--- config.mk ---
export PLATFORM = ihp-sg13g2
export DESIGN_NAME = pmod_cls_update_sequencer_flat
export DESIGN_NICKNAME = d
export VERILOG_FILES = /design/src/rtl/pmod_stand_spi_solo_pkg.sv /design/src/rtl/pmod_cls_update_sequencer_if.sv /design/src/rtl/pmod_cls_pending_slot.sv /design/src/rtl/pmod_cls_update_sequencer.sv /design/src/flat_wrapper.sv
export SDC_FILE = /design/constraint.sdc
export NUM_CORES = 1
export LEC_CHECK = 0
export ABC_CLOCK_PERIOD_IN_PS = 15900
export BUFFER_PORTS_ARGS = -buffer_cell sg13g2_buf_2
export CORE_MARGIN = 18
export CORE_UTILIZATION = 25
export DETAILED_ROUTE_END_ITERATION = 10
export PLACE_DENSITY_LB_ADDON = 0.05
export SLEW_MARGIN = 20
export SYNTH_ARGS = -nofsm -noshare
export SYNTH_HDL_FRONTEND = slang
export SYNTH_SLANG_ARGS = --single-unit
--- constraint.sdc ---
create_clock -name i_clk_40mhz -period 15.9 [get_ports i_clk_40mhz]
set_input_delay 1.59 -clock i_clk_40mhz [delete_from_list [all_inputs] [get_ports i_clk_40mhz]]
set_output_delay 1.59 -clock i_clk_40mhz [all_outputs]
set_load 0.05 [all_outputs]
--- src/rtl/pmod_stand_spi_solo_pkg.sv ---
// Shared types for the Pmod CLS text path: the 16-character line type
// plus the update sequencer's state and step encodings.
package pmod_stand_spi_solo_pkg;

  typedef logic [127:0] t_pmod_cls_ascii_line_16;

  typedef enum logic [2:0] {
    ST_IDLE       = 3'd0,
    ST_ISSUE      = 3'd1,
    ST_WAIT_BUSY  = 3'd2,
    ST_WAIT_READY = 3'd3,
    ST_HOLDOFF    = 3'd4
  } t_cls_seq_state;

  typedef enum logic [1:0] {
    CLEAR = 2'd0,
    LINE1 = 2'd1,
    LINE2 = 2'd2
  } t_cls_seq_step;

  function automatic logic [7:0] sat_inc8(input logic [7:0] value);
    return (value == 8'hFF) ? value : value + 8'd1;
  endfunction

endpackage

--- src/rtl/pmod_cls_update_sequencer_if.sv ---
// Application-side update port and driver-side command port of the
// update sequencer, bundled so the sequencer and its users share one view.
interface pmod_cls_update_sequencer_if;
  import pmod_stand_spi_solo_pkg::*;

  logic                    i_update_valid;
  t_pmod_cls_ascii_line_16 i_line1;
  t_pmod_cls_ascii_line_16 i_line2;
  logic                    o_busy;
  logic                    o_seq_done;
  logic [7:0]              o_drop_count;
  logic                    o_err_timeout;
  logic                    i_cls_command_ready;
  logic                    o_cmd_wr_clear_display;
  logic                    o_cmd_wr_text_line1;
  logic                    o_cmd_wr_text_line2;
  t_pmod_cls_ascii_line_16 o_dat_ascii_line1;
  t_pmod_cls_ascii_line_16 o_dat_ascii_line2;

  modport master (
    output i_update_valid, i_line1, i_line2, i_cls_command_ready,
    input  o_busy, o_seq_done, o_drop_count, o_err_timeout,
           o_cmd_wr_clear_display, o_cmd_wr_text_line1, o_cmd_wr_text_line2,
           o_dat_ascii_line1, o_dat_ascii_line2
  );

  modport slave (
    input  i_update_valid, i_line1, i_line2, i_cls_command_ready,
    output o_busy, o_seq_done, o_drop_count, o_err_timeout,
           o_cmd_wr_clear_display, o_cmd_wr_text_line1, o_cmd_wr_text_line2,
           o_dat_ascii_line1, o_dat_ascii_line2
  );

endinterface

--- src/rtl/pmod_cls_pending_slot.sv ---
// One-deep overwrite buffer for screen updates; counts (saturating) every
// update that replaces one still waiting to be issued.
module pmod_cls_pending_slot
  import pmod_stand_spi_solo_pkg::*;
(
  input  logic                    clk,
  input  logic                    rst,
  input  logic                    wr,
  input  t_pmod_cls_ascii_line_16 wr_line1,
  input  t_pmod_cls_ascii_line_16 wr_line2,
  input  logic                    consume,
  output logic                    valid,
  output t_pmod_cls_ascii_line_16 line1,
  output t_pmod_cls_ascii_line_16 line2,
  output logic [7:0]              drop_count
);

  // A write in the same cycle the sequencer takes the slot refills it without a drop.
  always_ff @(posedge clk or posedge rst) begin
    if (rst) begin
      valid      <= 1'b0;
      line1      <= '0;
      line2      <= '0;
      drop_count <= 8'd0;
    end else if (wr) begin
      valid <= 1'b1;
      line1 <= wr_line1;
      line2 <= wr_line2;
      if (valid && !consume) begin
        drop_count <= sat_inc8(drop_count);
      end
    end else if (consume) begin
      valid <= 1'b0;
    end
  end

endmodule

--- src/rtl/pmod_cls_update_sequencer.sv ---
// Issues clear / line 1 / line 2 to the Pmod CLS driver under its ready
// handshake, with a refresh holdoff and a per-transition ack timeout.
module pmod_cls_update_sequencer
  import pmod_stand_spi_solo_pkg::*;
#(
  parameter int parm_min_interval_cycles = 4000000,
  parameter int parm_ack_timeout_cycles  = 65536
) (
  input logic                        i_clk_40mhz,
  input logic                        i_rst_40mhz,
  pmod_cls_update_sequencer_if.slave bus
);

  localparam int HOLD_W = $clog2(parm_min_interval_cycles) + 1;
  localparam int TO_W   = $clog2(parm_ack_timeout_cycles) + 1;
  localparam logic [HOLD_W-1:0] HOLD_LOAD = HOLD_W'(parm_min_interval_cycles - 1);
  localparam logic [TO_W-1:0]   TO_LAST   = TO_W'(parm_ack_timeout_cycles - 1);

  t_cls_seq_state          state;
  t_cls_seq_step           step;
  logic [HOLD_W-1:0]       hold_cnt;
  logic [TO_W-1:0]         to_cnt;
  logic                    pend_valid;
  t_pmod_cls_ascii_line_16 pend_line1;
  t_pmod_cls_ascii_line_16 pend_line2;
  logic                    consume;
  logic                    next_idle;
  logic                    pend_valid_next;
  logic                    ready;
  logic                    clr_r, l1_r, l2_r, done_r, err_r, busy_r;
  t_pmod_cls_ascii_line_16 act_line1, act_line2;

  assign ready           = bus.i_cls_command_ready;
  assign consume         = (state == ST_IDLE) && pend_valid;
  assign pend_valid_next = bus.i_update_valid || (pend_valid && !consume);
  assign next_idle       = ((state == ST_IDLE) && !pend_valid) ||
                           ((state == ST_HOLDOFF) && (hold_cnt == '0));

  pmod_cls_pending_slot u_slot (
    .clk        (i_clk_40mhz),
    .rst        (i_rst_40mhz),
    .wr         (bus.i_update_valid),
    .wr_line1   (bus.i_line1),
    .wr_line2   (bus.i_line2),
    .consume    (consume),
    .valid      (pend_valid),
    .line1      (pend_line1),
    .line2      (pend_line2),
    .drop_count (bus.o_drop_count)
  );

  // Sequencer FSM; strobes and done are single-cycle registered pulses.
  always_ff @(posedge i_clk_40mhz or posedge i_rst_40mhz) begin
    if (i_rst_40mhz) begin
      state     <= ST_IDLE;
      step      <= CLEAR;
      hold_cnt  <= '0;
      to_cnt    <= '0;
      clr_r     <= 1'b0;
      l1_r      <= 1'b0;
      l2_r      <= 1'b0;
      done_r    <= 1'b0;
      err_r     <= 1'b0;
      busy_r    <= 1'b0;
      act_line1 <= '0;
      act_line2 <= '0;
    end else begin
      clr_r  <= 1'b0;
      l1_r   <= 1'b0;
      l2_r   <= 1'b0;
      done_r <= 1'b0;
      busy_r <= !next_idle || pend_valid_next;
      case (state)
        ST_IDLE: begin
          if (pend_valid) begin
            act_line1 <= pend_line1;
            act_line2 <= pend_line2;
            step      <= CLEAR;
            state     <= ST_ISSUE;
          end
        end
        ST_ISSUE: begin
          if (ready) begin
            case (step)
              CLEAR:   clr_r <= 1'b1;
              LINE1:   l1_r  <= 1'b1;
              default: l2_r  <= 1'b1;
            endcase
            to_cnt <= '0;
            state  <= ST_WAIT_BUSY;
          end
        end
        ST_WAIT_BUSY: begin
          if (!ready) begin
            to_cnt <= '0;
            state  <= ST_WAIT_READY;
          end else if (to_cnt == TO_LAST) begin
            err_r    <= 1'b1;
            hold_cnt <= HOLD_LOAD;
            state    <= ST_HOLDOFF;
          end else begin
            to_cnt <= to_cnt + TO_W'(1);
          end
        end
        ST_WAIT_READY: begin
          if (ready) begin
            if (step == LINE2) begin
              done_r   <= 1'b1;
              hold_cnt <= HOLD_LOAD;
              state    <= ST_HOLDOFF;
            end else begin
              step  <= (step == CLEAR) ? LINE1 : LINE2;
              state <= ST_ISSUE;
            end
          end else if (to_cnt == TO_LAST) begin
            err_r    <= 1'b1;
            hold_cnt <= HOLD_LOAD;
            state    <= ST_HOLDOFF;
          end else begin
            to_cnt <= to_cnt + TO_W'(1);
          end
        end
        ST_HOLDOFF: begin
          if (hold_cnt == '0) begin
            state <= ST_IDLE;
          end else begin
            hold_cnt <= hold_cnt - HOLD_W'(1);
          end
        end
        default: state <= ST_IDLE;
      endcase
    end
  end

  assign bus.o_cmd_wr_clear_display = clr_r;
  assign bus.o_cmd_wr_text_line1    = l1_r;
  assign bus.o_cmd_wr_text_line2    = l2_r;
  assign bus.o_seq_done             = done_r;
  assign bus.o_err_timeout          = err_r;
  assign bus.o_busy                 = busy_r;
  assign bus.o_dat_ascii_line1      = act_line1;
  assign bus.o_dat_ascii_line2      = act_line2;

endmodule
--- src/flat_wrapper.sv ---
// flat-port wrapper written by rule: the top's interface ports become plain ports
module pmod_cls_update_sequencer_flat import pmod_stand_spi_solo_pkg::*;
#(
  parameter int parm_min_interval_cycles = 4000000,
  parameter int parm_ack_timeout_cycles  = 65536
)
  (i_clk_40mhz, i_rst_40mhz, bus_i_update_valid, bus_i_line1, bus_i_line2, bus_i_cls_command_ready, bus_o_busy, bus_o_seq_done, bus_o_drop_count, bus_o_err_timeout, bus_o_cmd_wr_clear_display, bus_o_cmd_wr_text_line1, bus_o_cmd_wr_text_line2, bus_o_dat_ascii_line1, bus_o_dat_ascii_line2);
  pmod_cls_update_sequencer_if bus_i ();
  input logic i_clk_40mhz;
  input logic i_rst_40mhz;
  input wire logic [$bits(bus_i.i_update_valid)-1:0] bus_i_update_valid;
  input wire logic [$bits(bus_i.i_line1)-1:0] bus_i_line1;
  input wire logic [$bits(bus_i.i_line2)-1:0] bus_i_line2;
  input wire logic [$bits(bus_i.i_cls_command_ready)-1:0] bus_i_cls_command_ready;
  output wire logic [$bits(bus_i.o_busy)-1:0] bus_o_busy;
  output wire logic [$bits(bus_i.o_seq_done)-1:0] bus_o_seq_done;
  output wire logic [$bits(bus_i.o_drop_count)-1:0] bus_o_drop_count;
  output wire logic [$bits(bus_i.o_err_timeout)-1:0] bus_o_err_timeout;
  output wire logic [$bits(bus_i.o_cmd_wr_clear_display)-1:0] bus_o_cmd_wr_clear_display;
  output wire logic [$bits(bus_i.o_cmd_wr_text_line1)-1:0] bus_o_cmd_wr_text_line1;
  output wire logic [$bits(bus_i.o_cmd_wr_text_line2)-1:0] bus_o_cmd_wr_text_line2;
  output wire logic [$bits(bus_i.o_dat_ascii_line1)-1:0] bus_o_dat_ascii_line1;
  output wire logic [$bits(bus_i.o_dat_ascii_line2)-1:0] bus_o_dat_ascii_line2;
  assign bus_i.i_update_valid = bus_i_update_valid;
  assign bus_i.i_line1 = bus_i_line1;
  assign bus_i.i_line2 = bus_i_line2;
  assign bus_i.i_cls_command_ready = bus_i_cls_command_ready;
  assign bus_o_busy = bus_i.o_busy;
  assign bus_o_seq_done = bus_i.o_seq_done;
  assign bus_o_drop_count = bus_i.o_drop_count;
  assign bus_o_err_timeout = bus_i.o_err_timeout;
  assign bus_o_cmd_wr_clear_display = bus_i.o_cmd_wr_clear_display;
  assign bus_o_cmd_wr_text_line1 = bus_i.o_cmd_wr_text_line1;
  assign bus_o_cmd_wr_text_line2 = bus_i.o_cmd_wr_text_line2;
  assign bus_o_dat_ascii_line1 = bus_i.o_dat_ascii_line1;
  assign bus_o_dat_ascii_line2 = bus_i.o_dat_ascii_line2;
  pmod_cls_update_sequencer #(.parm_min_interval_cycles(parm_min_interval_cycles), .parm_ack_timeout_cycles(parm_ack_timeout_cycles)) u_core (.i_clk_40mhz(i_clk_40mhz), .i_rst_40mhz(i_rst_40mhz), .bus(bus_i));
endmodule
==> results of run 1 <==
[logic make-up (layout without fill, tap and decap cells)]
| family | after synthesis | in the layout |
|---|---|---|
| AO/OA/AOI/OAI | 99 | 99 |
| buffers and inverters | 128 | 844 |
| flip-flops | 572 | 572 |
| XOR/XNOR | 9 | 9 |
| other | 0 | 1 |
| AND/OR/NAND/NOR | 166 | 166 |
| multiplexers | 514 | 514 |
[registers in the layout, summed over array words and instances, names as in the netlist]
register and flops:
u_core.u_slot.drop_count 8, u_core.state 3, u_core.bus.o_cmd_wr_text_line1 1, u_core.bus.o_err_timeout 1, u_core.u_slot.line1 128, u_core.bus.o_dat_ascii_line1 128
u_core.hold_cnt 23, u_core.u_slot.valid 1, u_core.bus.o_seq_done 1, u_core.bus.o_cmd_wr_clear_display 1, u_core.to_cnt 17, u_core.step 2
u_core.bus.o_dat_ascii_line2 128, u_core.u_slot.line2 128, u_core.bus.o_cmd_wr_text_line2 1, u_core.bus.o_busy 1
[per-layer routing]
| metal | track usage | vias to the layer above |
|---|---|---|
| Metal1 | - | 7177 |
| Metal2 | 0.158 | 6538 |
| Metal3 | 0.105 | 73 |
| Metal4 | 0 | 0 |
| Metal5 | 0 | - |
[final timing paths]
path | to | start | depth (start not counted) | slack, ns
max reg2reg | u_core.bus.o_dat_ascii_line1[89]$_DFFE_PP0P_ | u_core.state[1]$_DFFE_PP0P_ | 9 | 13.30
min | u_core.to_cnt[16]$_DFFE_PP0P_ | u_core.to_cnt[16]$_DFFE_PP0P_ | 2 | 0.28
min in group asynchronous | u_core.u_slot.line1[50]$_DFFE_PP0P_ | i_rst_40mhz | 2 | 1.59
max | u_core.u_slot.line1[106]$_DFFE_PP0P_ | bus_i_update_valid | 9 | 12.55
min reg2reg | u_core.to_cnt[16]$_DFFE_PP0P_ | u_core.to_cnt[16]$_DFFE_PP0P_ | 2 | 0.28
max in group asynchronous | u_core.u_slot.line2[21]$_DFFE_PP0P_ | i_rst_40mhz | 9 | 12.61
[Yosys cell counts (all sizes together)]
library cell and count:
and4 4, nand2 25, inv 31, nor2b 4, and2 8, a21oi 29, dfrbpq 572, and3 2
nand3b 4, nand3 30, nor3 18, mux2 514, a22oi 3, nor2 25, or2 8, xor2 3
or3 11, a221oi 11, or4 7, nor4 9, buf 97, o21ai 45, a21o 11, nand4 9
nand2b 2, xnor2 6
[power groups by stage]
| stage | logic (µW) | registers [µW] | clock network, µW |
|---|---|---|---|
| floorplan | 508 | 3250 | 0 |
| global placement | 1500 | 2700 | 0 |
| detailed placement | 1500 | 2690 | 0 |
| CTS | 1500 | 2690 | 1360 |
| global route | 1570 | 2720 | 1420 |
| finish | 1470 | 2670 | 1340 |
[metrics by stage]
stage                     hold slack, ns  cells  power [µW]   util  setup slack [ns]
after floorplan                    0.259   1488        3760      -              4.50
after global placement             0.277   2106        4200  0.283             12.12
after detailed placement           0.279   2106        4200  0.283             12.06
after CTS                          0.250   2204        5550  0.310             12.49
after global routing               0.270   2204        5710  0.310             12.39
final                              0.284   2205        5490  0.310             12.55
[layout by cell type (no fill, tap or decap), drive strengths merged]
master,netlist,final
buf,97,812
dfrbpq,572,572
mux2,514,514
o21ai,45,45
inv,31,32
nand3,30,30
a21oi,29,29
nor2,25,25
nand2,25,25
nor3,18,18
or3,11,11
a221oi,11,11
a21o,11,11
nand4,9,9
nor4,9,9
or2,8,8
and2,8,8
or4,7,7
xnor2,6,6
nor2b,4,4
and4,4,4
nand3b,4,4
xor2,3,3
a22oi,3,3
nand2b,2,2
and3,2,2
antennanp,0,1
[final cells by class]
class	count	area, µm²
diodes	1	5.44
flip-flops and latches	572	28000
clock buffers	97	4400
fillers	10400	113000
clock inverters	1	10.9
repair buffers	715	6150
inverters	31	169
multi-input cells	788	12100
[worst register-to-register path: stages (launching register included)]
cell and delay (ns):
dfrbpq_1 0.23, nor2_1 0.13, nand3_1 0.49, buf_1 0.27, buf_1 0.23, buf_1 0.24, buf_1 0.24, buf_1 0.23
buf_1 0.24, mux2_1 0.18
==> impl_summary.log, run 1 <==
INFO  metric run_status = complete, but fails checks
INFO  metric failed_checks = fanout limit
INFO  metric warning_count_from_the_yosys_run = 1
INFO  metric critical_path.endpoint_type = register
INFO  metric drt-initial-drc-count = 493
INFO  metric synth.yosys.seq_area_share = 0.681
INFO  metric io-pin-count = 530
INFO  metric slew_viol_final = 0
INFO  metric coreArea = 164000 µm²
INFO  metric syn_nets = 1748
INFO  metric cellInternalPower = 3940 µW
INFO  metric setup_tns = 0 ns
INFO  metric synthCells = 1488
INFO  metric synth_top_area_cell = dfrbpq_1
INFO  metric cts.htree.levels = 4
INFO  metric cts_hold_repair.buffers = 0
INFO  metric post_synth_num_cell_types = 34
INFO  metric synthSimpleGateAreaFrac = 0.0396
INFO  metric critical_path_peak_fanout = 8
INFO  metric cts_buffers = 89
INFO  metric critical_path.top_delay_family = buffers and inverters
INFO  metric routed_wl = 98.6 mm
INFO  metric comb_power_share = 0.268
INFO  metric pwr_dens = 108 nW/µm²
INFO  metric critical_path_buf_inv_count = 8
INFO  metric rsz0062_at_grt = false
INFO  metric nNetsFinal = 2457
INFO  metric report.final.setup_viol = 0
INFO  metric detail_route.wl_per_cell = 44.7 µm
INFO  metric finalInstanceArea = 50800 µm²
INFO  metric fp.dieArea = 195000 µm²
INFO  metric crit_required = 16.11 ns
INFO  metric p_switching = 1540 µW
INFO  metric seq_power_share = 0.487
INFO  metric taps = 0
INFO  metric wl_metal4 = 711 µm
INFO  metric drc = 0
INFO  metric timing_worst_setup_path_type = in2reg
INFO  metric fp.dieW = 442 µm
INFO  metric max-slew-margin-rel = 0.780
INFO  metric worst_hold_path_type = reg2reg
INFO  metric pwr-share-clk = 0.244
INFO  metric post-route-min-period = 3.35 ns
INFO  metric clock_skew = 0.0135 ns
INFO  metric clock_tree.buffer_depth = 3
INFO  metric clock-sinks = 572
INFO  metric number_of_max_fanout_violations_in_the_final_report = 1
INFO  metric antenna_left = 0
INFO  metric cell_chain_critical_path = buf_2, buf_1, buf_1, buf_1, buf_1, buf_1, buf_1, buf_1, mux2_1
INFO  metric global_route.overflow_total = 0
INFO  metric root_buffer = buf_16
INFO  metric maxCapViolations = 0
INFO  metric route.metal3.wl = 43.7 mm
INFO  metric leakage_power_figure = 7.46 µW
INFO  metric top_layer_used = Metal4
INFO  metric total_of_cells_resized_after_clock_tree_synthesis = 0
INFO  metric cts_post_setup_buffers_inserted = 0
INFO  metric ys_ff_latch = 572
INFO  metric numPortBuffers = 529
INFO  metric achievable-frequency = 298 MHz
INFO  metric grt_max_degree = 17
INFO  metric post_drt_via_cell_ratio = 6.25
INFO  metric cts_tree = built
INFO  metric antenna_found_initial = 0
INFO  metric synth_top_area_frac = 0.681
INFO  metric largest_family_of_logic_cells_by_synthesized_area = multiplexers
INFO  metric dpl.hpwl = 78.2 mm
INFO  metric tightestPinTransition = 0.552 ns
INFO  metric initial_core_util = 0.251
INFO  metric post_synth_main_area_contributors = dfrbpq_1 (68%), mux2_1 (23%), buf_1 (1.3%), o21ai_1 (0.99%), nand3_1 (0.66%)
INFO  metric synthesis.area = 41200 µm²
INFO  metric metal2Wirelength = 54.2 mm
INFO  metric fp.dieH = 442 µm
INFO  metric cp-start-kind = input pin
INFO  metric syn2layout_area_growth = 23.5%
INFO  metric netSwitchingFraction = 0.281
INFO  metric detail_route.first_pass.iterations = 4
INFO  metric gpl.final_weighted_congestion = 0.520
INFO  metric fraction_of_the_mapped_netlist_area_in_compound_gates = 0.0244
INFO  metric critPathMostFrequentCell = buf_1
INFO  metric worstSkewPairLatency = 0.34 ns
INFO  metric dpl-instance-area = 46400 µm²
INFO  metric layout-drive-gt1-share = 0.289
INFO  metric clkSlewWorstSetupHoldPaths = 0.03 ns
INFO  metric timing_hold_violations_final = 0
INFO  metric grt_pass1_wl = 139 mm
INFO  metric critPathMaxStageDelay = 0.28 ns
INFO  metric grt_usage = 0.0645
INFO  metric irDropWorstVdd = 0.951 mV
INFO  metric synth.mux.area_fraction = 0.227
INFO  metric fp-row-count = 107
INFO  metric cp_data_arrival_time = 3.57 ns
INFO  metric syn-mean-instance-area = 27.7 µm²
INFO  metric cp_slowest_cell = buf_1
INFO  metric via_count = 13.8k
INFO  metric vias_in_the_first_global_route = 15.7k
INFO  metric synth-xor-area-share = 0.00317
INFO  metric post_route_fraction_of_the_period_consumed_by_the_critical_path = 0.211
Power figures use the tool's default switching activity.
==> run 2: changes to the inputs <==
Settings changed: ABC_CLOCK_PERIOD_IN_PS 15900 to 2820.
Clock period 15.9 ns to 2.82 ns, I/O delays scaled along.
==> run 2 against run 1 <==
  * The run still ends with fanout limit unresolved
  * Wire length increased by 0.13%
  * Global-route usage is essentially flat
  * Sequential share of layout area shrank 0.22 points
  * Largest cell class unchanged
  * Largest power group unchanged
==> impl_summary.log, run 2 (synthesized netlist as in run 1, its figures left out) <==
INFO  metric crit_required = 3.01 ns (-13.10 ns)
INFO  metric run_status = complete, but fails checks
INFO  metric timing_hold_violations_final = 0 (unchanged)
INFO  metric total_of_cells_resized_after_clock_tree_synthesis = 0 (unchanged)
INFO  metric critical_path_buf_inv_count = 0 (-8)
INFO  metric fp.dieW = 442 µm (unchanged)
INFO  metric failed_checks = fanout limit
INFO  metric coreArea = 164000 µm² (unchanged)
INFO  metric drt-initial-drc-count = 504 (+2.2%)
INFO  metric critical_path.endpoint_type = register
INFO  metric detail_route.wl_per_cell = 44.4 µm (-0.72%)
INFO  metric tightestPinTransition = 0.333 ns (-0.219 ns)
INFO  metric cell_chain_critical_path = nand4_1, nor4_2, a21o_2, a22oi_1, a221oi_1
INFO  metric antenna_found_initial = 1 (+1)
INFO  metric syn2layout_area_growth = 24.0%
INFO  metric whs = 0.130 ns (-0.154 ns)
INFO  metric antenna_left = 0 (unchanged)
INFO  metric pwr-share-clk = 0.244 (about the same)
INFO  metric clkSlewWorstSetupHoldPaths = 0.03 ns (about the same)
INFO  metric via_count = 13.8k (-0.051%)
INFO  metric irDropWorstVdd = 5.72 mV (+500%)
INFO  metric fp.dieH = 442 µm (unchanged)
INFO  metric cts_tree = built
INFO  metric critical_path_peak_fanout = 7 (-1)
INFO  metric grt_pass1_wl = 139 mm (-0.16%)
INFO  metric rsz0062_at_grt = false
INFO  metric detail_route.first_pass.iterations = 4 (unchanged)
INFO  metric min_to = u_core.u_slot.line1[57]$_DFFE_PP0P_
INFO  metric slew_viol_final = 0 (unchanged)
INFO  metric report.final.setup_viol = 0 (unchanged)
INFO  metric critical_path.top_delay_family = simple AND/OR/NAND/NOR gates
INFO  metric nNetsFinal = 2477 (+0.81%)
INFO  metric metal2Wirelength = 54.1 mm (-0.25%)
INFO  metric clock-sinks = 572 (unchanged)
INFO  metric worst_hold_path_type = in2reg
INFO  metric grt_max_degree = 17 (unchanged)
INFO  metric gpl.final_weighted_congestion = 0.521 (about the same)
INFO  metric p_switching = 8690 µW (+460%)
INFO  metric worstSkewPairLatency = 0.34 ns (about the same)
INFO  metric cp-start-kind = register
INFO  metric drc = 0 (unchanged)
INFO  metric launch_instance_of_the_worst_register_to_register_path = u_core.to_cnt[10]$_DFFE_PP0P_
INFO  metric initial_core_util = 0.251 (unchanged)
INFO  metric cts.htree.levels = 4 (unchanged)
INFO  metric numPortBuffers = 529 (unchanged)
INFO  metric min_from = bus_i_line1[57]
INFO  metric dpl.hpwl = 78.0 mm (-0.32%)
INFO  metric critPathMaxStageDelay = 0.34 ns (+0.06 ns)
INFO  metric post_drt_via_cell_ratio = 6.20 (-0.90%)
INFO  metric post-route-min-period = 1.66 ns
INFO  metric routed_wl = 98.7 mm (+0.13%)
INFO  metric comb_power_share = 0.269 (about the same)
INFO  metric global_route.overflow_total = 0 (unchanged)
INFO  metric root_buffer = buf_16
INFO  metric cts_post_setup_buffers_inserted = 0 (unchanged)
INFO  metric layout-drive-gt1-share = 0.294 (+0.00550)
INFO  metric wl_metal4 = 465 µm (-35%)
INFO  metric number_of_max_fanout_violations_in_the_final_report = 1 (unchanged)
INFO  metric timing_worst_setup_path_type = reg2reg
INFO  metric layout_commonest_cell = dfrbpq_1
INFO  metric diodes = 0 (-1)
INFO  metric io-pin-count = 530 (unchanged)
INFO  metric cts_hold_repair.buffers = 0 (unchanged)
INFO  metric taps = 0 (unchanged)
INFO  metric timing.reg2reg.setup_slack = 1.16 ns (-12.14 ns)
INFO  metric post_route_fraction_of_the_period_consumed_by_the_critical_path = 0.587
INFO  metric netSwitchingFraction = 0.281 (+0.000402)
INFO  metric mostFrequentLayoutCells = dfrbpq_1 (572), buf_2 (543), mux2_1 (514), buf_1 (189), buf_16 (97)
INFO  metric cellInternalPower = 22200 µW (+460%)
INFO  metric clock_skew = 0.00736 ns (-0.00613 ns)
INFO  metric fp.dieArea = 195000 µm² (unchanged)
INFO  metric timing.rr.end = u_core.hold_cnt[16]$_DFFE_PP0P_
INFO  metric vias_in_the_first_global_route = 15.8k (+0.30%)
INFO  metric maxCapViolations = 0 (unchanged)
INFO  metric worstRegToRegCells = 5 (-4)
INFO  metric leakage_power_figure = 7.43 µW (-0.34%)
INFO  metric clock_tree.buffer_depth = 3 (unchanged)
INFO  metric pwr_dens = 606 nW/µm² (+460%)
INFO  metric seq_power_share = 0.488 (about the same)
INFO  metric cp_data_arrival_time = 1.85 ns (-1.72 ns)
INFO  metric fp-row-count = 107 (unchanged)
INFO  metric achievable-frequency = 604 MHz
INFO  metric cp_slowest_cell = nor4_2
INFO  metric setup_tns = 0 ns (unchanged)
INFO  metric cts_buffers = 89 (unchanged)
INFO  metric grt_usage = 0.0645 (about the same)
INFO  metric max-slew-margin-rel = 0.867 (+0.0875)
INFO  metric route.metal3.wl = 44.2 mm (+1.2%)
INFO  metric whs_path_depth = 2 (unchanged)
-- run 2: power groups by stage --
stage               clock, µW  sequential, µW  combinational (µW)
global route             8000           15300                8830
global placement            0           15200                8490
CTS                      7680           15100                8480
finish                   7540           15100                8310
detailed placement          0           15200                8480
floorplan                   0           17900                2860
-- run 2: per-stage QoR --
step	util	cells	total power, µW	worst slack [ns]	cell area (µm²)
after floorplan	-	1488	20800	1.08	41200
after global placement	0.285	2126	23700	1.13	46600
after detailed placement	0.285	2126	23700	1.12	46600
after CTS	0.312	2224	31300	1.12	51000
after global routing	0.312	2224	32200	0.969	51000
final	0.312	2224	30900	1.16	51000
-- run 2: worst max path at each step --
stage | start | endpoint | slack, ns | depth (start not counted)
6_report | u_core.to_cnt[10]$_DFFE_PP0P_ | u_core.hold_cnt[16]$_DFFE_PP0P_ | 1.16 | 5
5_1_grt | u_core.state[2]$_DFFE_PP0P_ | u_core.bus.o_dat_ascii_line2[82]$_DFFE_PP0P_ | 0.97 | 7
4_1_cts | u_core.to_cnt[10]$_DFFE_PP0P_ | u_core.hold_cnt[16]$_DFFE_PP0P_ | 1.12 | 5
3_5_place_dp | u_core.state[2]$_DFFE_PP0P_ | u_core.bus.o_dat_ascii_line2[42]$_DFFE_PP0P_ | 1.12 | 7
3_3_place_gp | u_core.state[2]$_DFFE_PP0P_ | u_core.bus.o_dat_ascii_line2[61]$_DFFE_PP0P_ | 1.13 | 7
2_1_floorplan | i_rst_40mhz | u_core.bus.o_busy$_DFF_PP0_ | 1.08 | 1
-- run 2: worst register-to-register path: stages (launching register included) --
cell and delay (ns):
dfrbpq_1 0.24, nand4_1 0.30, nor4_2 0.34, a21o_2 0.25
a22oi_1 0.20, a221oi_1 0.19
-- run 2: final cells by class --
type	count	area [µm²]
fillers	10400	113000
flip-flops and latches	572	28000
multi-input cells	788	12100
repair buffers	735	6340
clock buffers	97	4400
inverters	31	181
clock inverters	1	10.9
-- run 2: per-layer routing --
layer,track usage,share of wire
Metal2,0.158,0.55
Metal3,0.104,0.45
Metal4,0.000427,0.0047
Metal5,0,0
==> run 3: changes to the inputs <==
Settings changed: ABC_AREA from default to 1, ABC_CLOCK_PERIOD_IN_PS 2820 to 1500.
Clock period 2.82 ns to 1.5 ns, I/O delays scaled along.
==> run 3 against run 2 <==
  * The run ends with fanout limit, setup timing unresolved
  * Wire length rose by 5.0%
  * Clock power rose by 88%
  * Setup slack got worse by 1.4 ns
  * Largest power group unchanged
  * Fmax fell by 2.3%
  * Non-clock buffer count rose by 438
  * Die area fell by 0.50%
  * Final cell count rose by 39%
  * Global-route usage rose by 0.35 points
  * Sequential power rose by 87%
==> impl_summary.log, run 3 <==
INFO  metric synth-main-ff-cell = dfrbpq_1
INFO  metric synth_top_area_frac = 0.684 (+0.00371)
INFO  metric warning_count_from_the_yosys_run = 1 (unchanged)
INFO  metric critical_path_buf_inv_count = 2 (+2)
INFO  metric cts_tree = built
INFO  metric synthesis.area = 40900 µm² (-0.54%)
INFO  metric worstSkewPairLatency = 0.34 ns (about the same)
INFO  metric post_synth_num_cell_types = 27 (-21%)
INFO  metric leakage_power_figure = 6.99 µW (-6.0%)
INFO  metric tightestPinTransition = 0.245 ns (-0.0884 ns)
INFO  metric routed_wl = 104 mm (+5.0%)
INFO  metric fillCellCount = 10.1k (-2.9%)
INFO  metric critPathMaxStageDelay = 0.18 ns (-0.16 ns)
INFO  metric worst_hold_path_type = in2async
INFO  metric clkSlewWorstSetupHoldPaths = 0.03 ns (about the same)
INFO  metric grt_pass1_wl = 151 mm (+8.8%)
INFO  metric fp-row-count = 106 (-0.93%)
INFO  metric finalInstanceArea = 57700 µm² (+13%)
INFO  metric ys_ff_latch = 572 (unchanged)
INFO  metric metal2Wirelength = 53.5 mm (-1.1%)
INFO  metric vias_in_the_first_global_route = 19.3k (+22%)
INFO  metric via_count = 16.9k (+22%)
INFO  metric critical_path.endpoint_type = register
INFO  metric layout-drive-gt1-share = 0.266 (-0.0278)
INFO  metric critical_path_peak_fanout = 6 (-1)
INFO  metric clock_skew = 0.00742 ns (+0.0000626 ns)
INFO  metric post_synth_main_area_contributors = dfrbpq_1 (68%), mux2_1 (10%), o21ai_1 (4.2%), nand2_1 (3.5%), a21oi_1 (3.5%)
INFO  metric taps = 0 (unchanged)
INFO  metric rsz0062_at_grt = true
INFO  metric post_route_fraction_of_the_period_consumed_by_the_critical_path = 1.13 (+0.543)
INFO  metric fp.dieArea = 194000 µm² (-0.50%)
INFO  metric post_drt_via_cell_ratio = 5.47 (-12%)
INFO  metric mostFrequentLayoutCells = buf_2 (605), dfrbpq_1 (565), dlygate4sd3_1 (258), buf_1 (248), mux2_1 (230)
INFO  metric number_of_max_fanout_violations_in_the_final_report = 1 (unchanged)
INFO  metric route.metal3.wl = 49.7 mm (+13%)
INFO  metric clock_tree.buffer_depth = 3 (unchanged)
INFO  metric irDropWorstVdd = 12.5 mV (+120%)
INFO  metric numPortBuffers = 529 (unchanged)
INFO  metric cp-start-kind = register
INFO  metric gpl.final_weighted_congestion = 0.564 (+8.4%)
INFO  metric io-pin-count = 530 (unchanged)
INFO  metric synthCells = 1913 (+29%)
INFO  metric synth_common_cells = dfrbpq_1 (572), mux2_1 (230), nand2_1 (199)
INFO  metric launch_instance_of_the_worst_register_to_register_path = u_core.to_cnt[2]$_DFFE_PP0P_
INFO  metric root_buffer = buf_16
INFO  metric grt_usage = 0.0681 (+0.00353)
INFO  metric top_layer_used = Metal4
INFO  metric timing.rr.end = u_core.hold_cnt[5]$_DFFE_PP0P_
INFO  metric achievable-frequency = 590 MHz (-2.3%)
INFO  metric dpl.hpwl = 81.0 mm (+3.9%)
INFO  metric cell_chain_critical_path = nand3_1, nor3_2, nand4_1, nor3_2, nand4_1, nor3_2, buf_1, nand4_1, nand2_2, nand2_2, buf_8, nand3_1
INFO  metric detail_route.wl_per_cell = 33.6 µm (-24%)
INFO  metric cp_slowest_cell = dfrbpq_2
INFO  metric startpoint = u_core.to_cnt[2]$_DFFE_PP0P_
INFO  metric syn-mean-instance-area = 21.4 µm² (-23%)
INFO  metric synth_top_area_cell = dfrbpq_1
INFO  metric antenna_left = 0 (unchanged)
INFO  metric pwr_dens = 1040 nW/µm² (+71%)
INFO  metric run_status = complete, but fails checks
INFO  metric max-slew-margin-rel = 0.902 (+0.0353)
INFO  metric coreArea = 162000 µm² (-1.2%)
INFO  metric clock-sinks = 572 (unchanged)
INFO  metric crit_required = 1.71 ns (-1.30 ns)
INFO  metric timing.reg2reg.setup_slack = -0.19 ns (-1.36 ns)
INFO  metric failed_checks = fanout limit, setup timing
INFO  metric cts.htree.levels = 4 (unchanged)
INFO  metric post-route-min-period = 1.69 ns (+0.0398 ns)
INFO  metric whs = 0.198 ns (+0.0680 ns)
INFO  metric slew_viol_final = 0 (unchanged)
INFO  metric layout_commonest_cell = buf_2
INFO  metric drc = 0 (unchanged)
INFO  metric finalWorstSetupSlack = -0.195 ns (-1.36 ns)
INFO  metric syn_nets = 2173 (+24%)
INFO  metric fp.dieW = 441 µm (-0.25%)
INFO  metric syn2layout_area_growth = 40.8%
INFO  metric cts_buffers = 89 (unchanged)
INFO  metric global_route.overflow_total = 0 (unchanged)
INFO  metric timing_worst_setup_path_type = reg2reg
INFO  metric drt-initial-drc-count = 522 (+3.6%)
INFO  metric grt_max_degree = 17 (unchanged)
INFO  metric total_power = 59800 µW (+93%)
INFO  metric nNetsFinal = 3340 (+35%)
INFO  metric synth.yosys.seq_area_share = 0.684 (+0.00371)
INFO  metric dpl-instance-area = 48400 µm² (+3.8%)
INFO  metric initial_core_util = 0.253 (+0.00159)
INFO  metric synth.most_common_cell = dfrbpq_1
INFO  metric wl_metal4 = 430 µm (-7.5%)
INFO  metric cp_data_arrival_time = 1.90 ns (+0.05 ns)
INFO  metric maxCapViolations = 0 (unchanged)
INFO  metric worstRegToRegCells = 12 (+7)
INFO  metric report.final.setup_viol = 44 (+44)
INFO  metric critical_path.top_delay_family = simple AND/OR/NAND/NOR gates
INFO  metric antenna_found_initial = 0 (-1)
INFO  metric diodes = 0 (unchanged)
INFO  metric timing_hold_violations_final = 0 (unchanged)
INFO  metric detail_route.first_pass.iterations = 4 (unchanged)
INFO  metric fp.dieH = 441 µm (-0.25%)
run 3: power breakdown:
| group | internal [µW] | switching, µW | total, µW |
|---|---|---|---|
| logic | 6470 | 10900 | 17300 |
| clock network | 9390 | 4810 | 14200 |
| registers | 26500 | 1770 | 28300 |
| total | 42400 | 17400 | 59800 |
run 3: tightest hold or removal path, stage by stage:
cell and delay (ns):
buf_2 0.12, inv_16 0.05, buf_2 0.09
run 3: what timing repair did:
item | CTS | global route
setup endpoints to repair | 83 | 161
gates cloned | 0 | 0
gates resized for setup | 27 | 38
pin swaps | 3 | 15
endpoints found under the hold margin | 259 | 1
hold buffers | 257 | 1
setup buffers | 52 | 8
run 3: worst max path at each step:
stage,end,slack [ns],cells after the start
4_1_cts,u_core.hold_cnt[5]$_DFFE_PP0P_,-0.22,12
3_3_place_gp,u_core.hold_cnt[5]$_DFFE_PP0P_,-0.20,12
3_5_place_dp,u_core.bus.o_dat_ascii_line1[56]$_DFFE_PP0P_,-0.23,10
2_1_floorplan,u_core.hold_cnt[21]$_DFFE_PP0P_,-0.25,14
5_1_grt,u_core.hold_cnt[0]$_DFFE_PP0P_,-0.43,12
6_report,u_core.hold_cnt[5]$_DFFE_PP0P_,-0.19,12
run 3: logic make-up (layout without fill, tap and decap cells):
| family | count (synthesis) | after routing | share of synthesized area |
|---|---|---|---|
| AO/OA/AOI/OAI | 354 | 354 | 0.0788 |
| AND/OR/NAND/NOR | 440 | 440 | 0.0825 |
| buffers and inverters | 297 | 1471 | 0.0455 |
| multiplexers | 230 | 230 | 0.102 |
| flip-flops | 572 | 572 | 0.684 |
| XOR/XNOR | 20 | 20 | 0.00709 |
run 3: per-stage QoR:
step / utilization / instances / TNS [ns] / worst slack, ns
after floorplan: - / 1913 / -8.54 / -0.251
after global placement: 0.299 / 2691 / -5.86 / -0.200
after detailed placement: 0.299 / 2694 / -13.23 / -0.230
after CTS: 0.354 / 3083 / -6.76 / -0.216
after global routing: 0.356 / 3087 / -15.94 / -0.430
final: 0.356 / 3087 / -6.58 / -0.195
run 3: final cells by class:
class	count	area (µm²)	area share
repair buffers	1173	12900	0.223
inverters	200	1140	0.0199
flip-flops and latches	572	28000	0.486
multi-input cells	1044	11200	0.194
clock inverters	1	10.9	0.000189
clock buffers	97	4400	0.0763
run 3: metal layers:
metal,track usage,vias up
Metal5,0,-
Metal4,0,0
Metal3,0.119,62
Metal2,0.156,7716
Metal1,-,9093
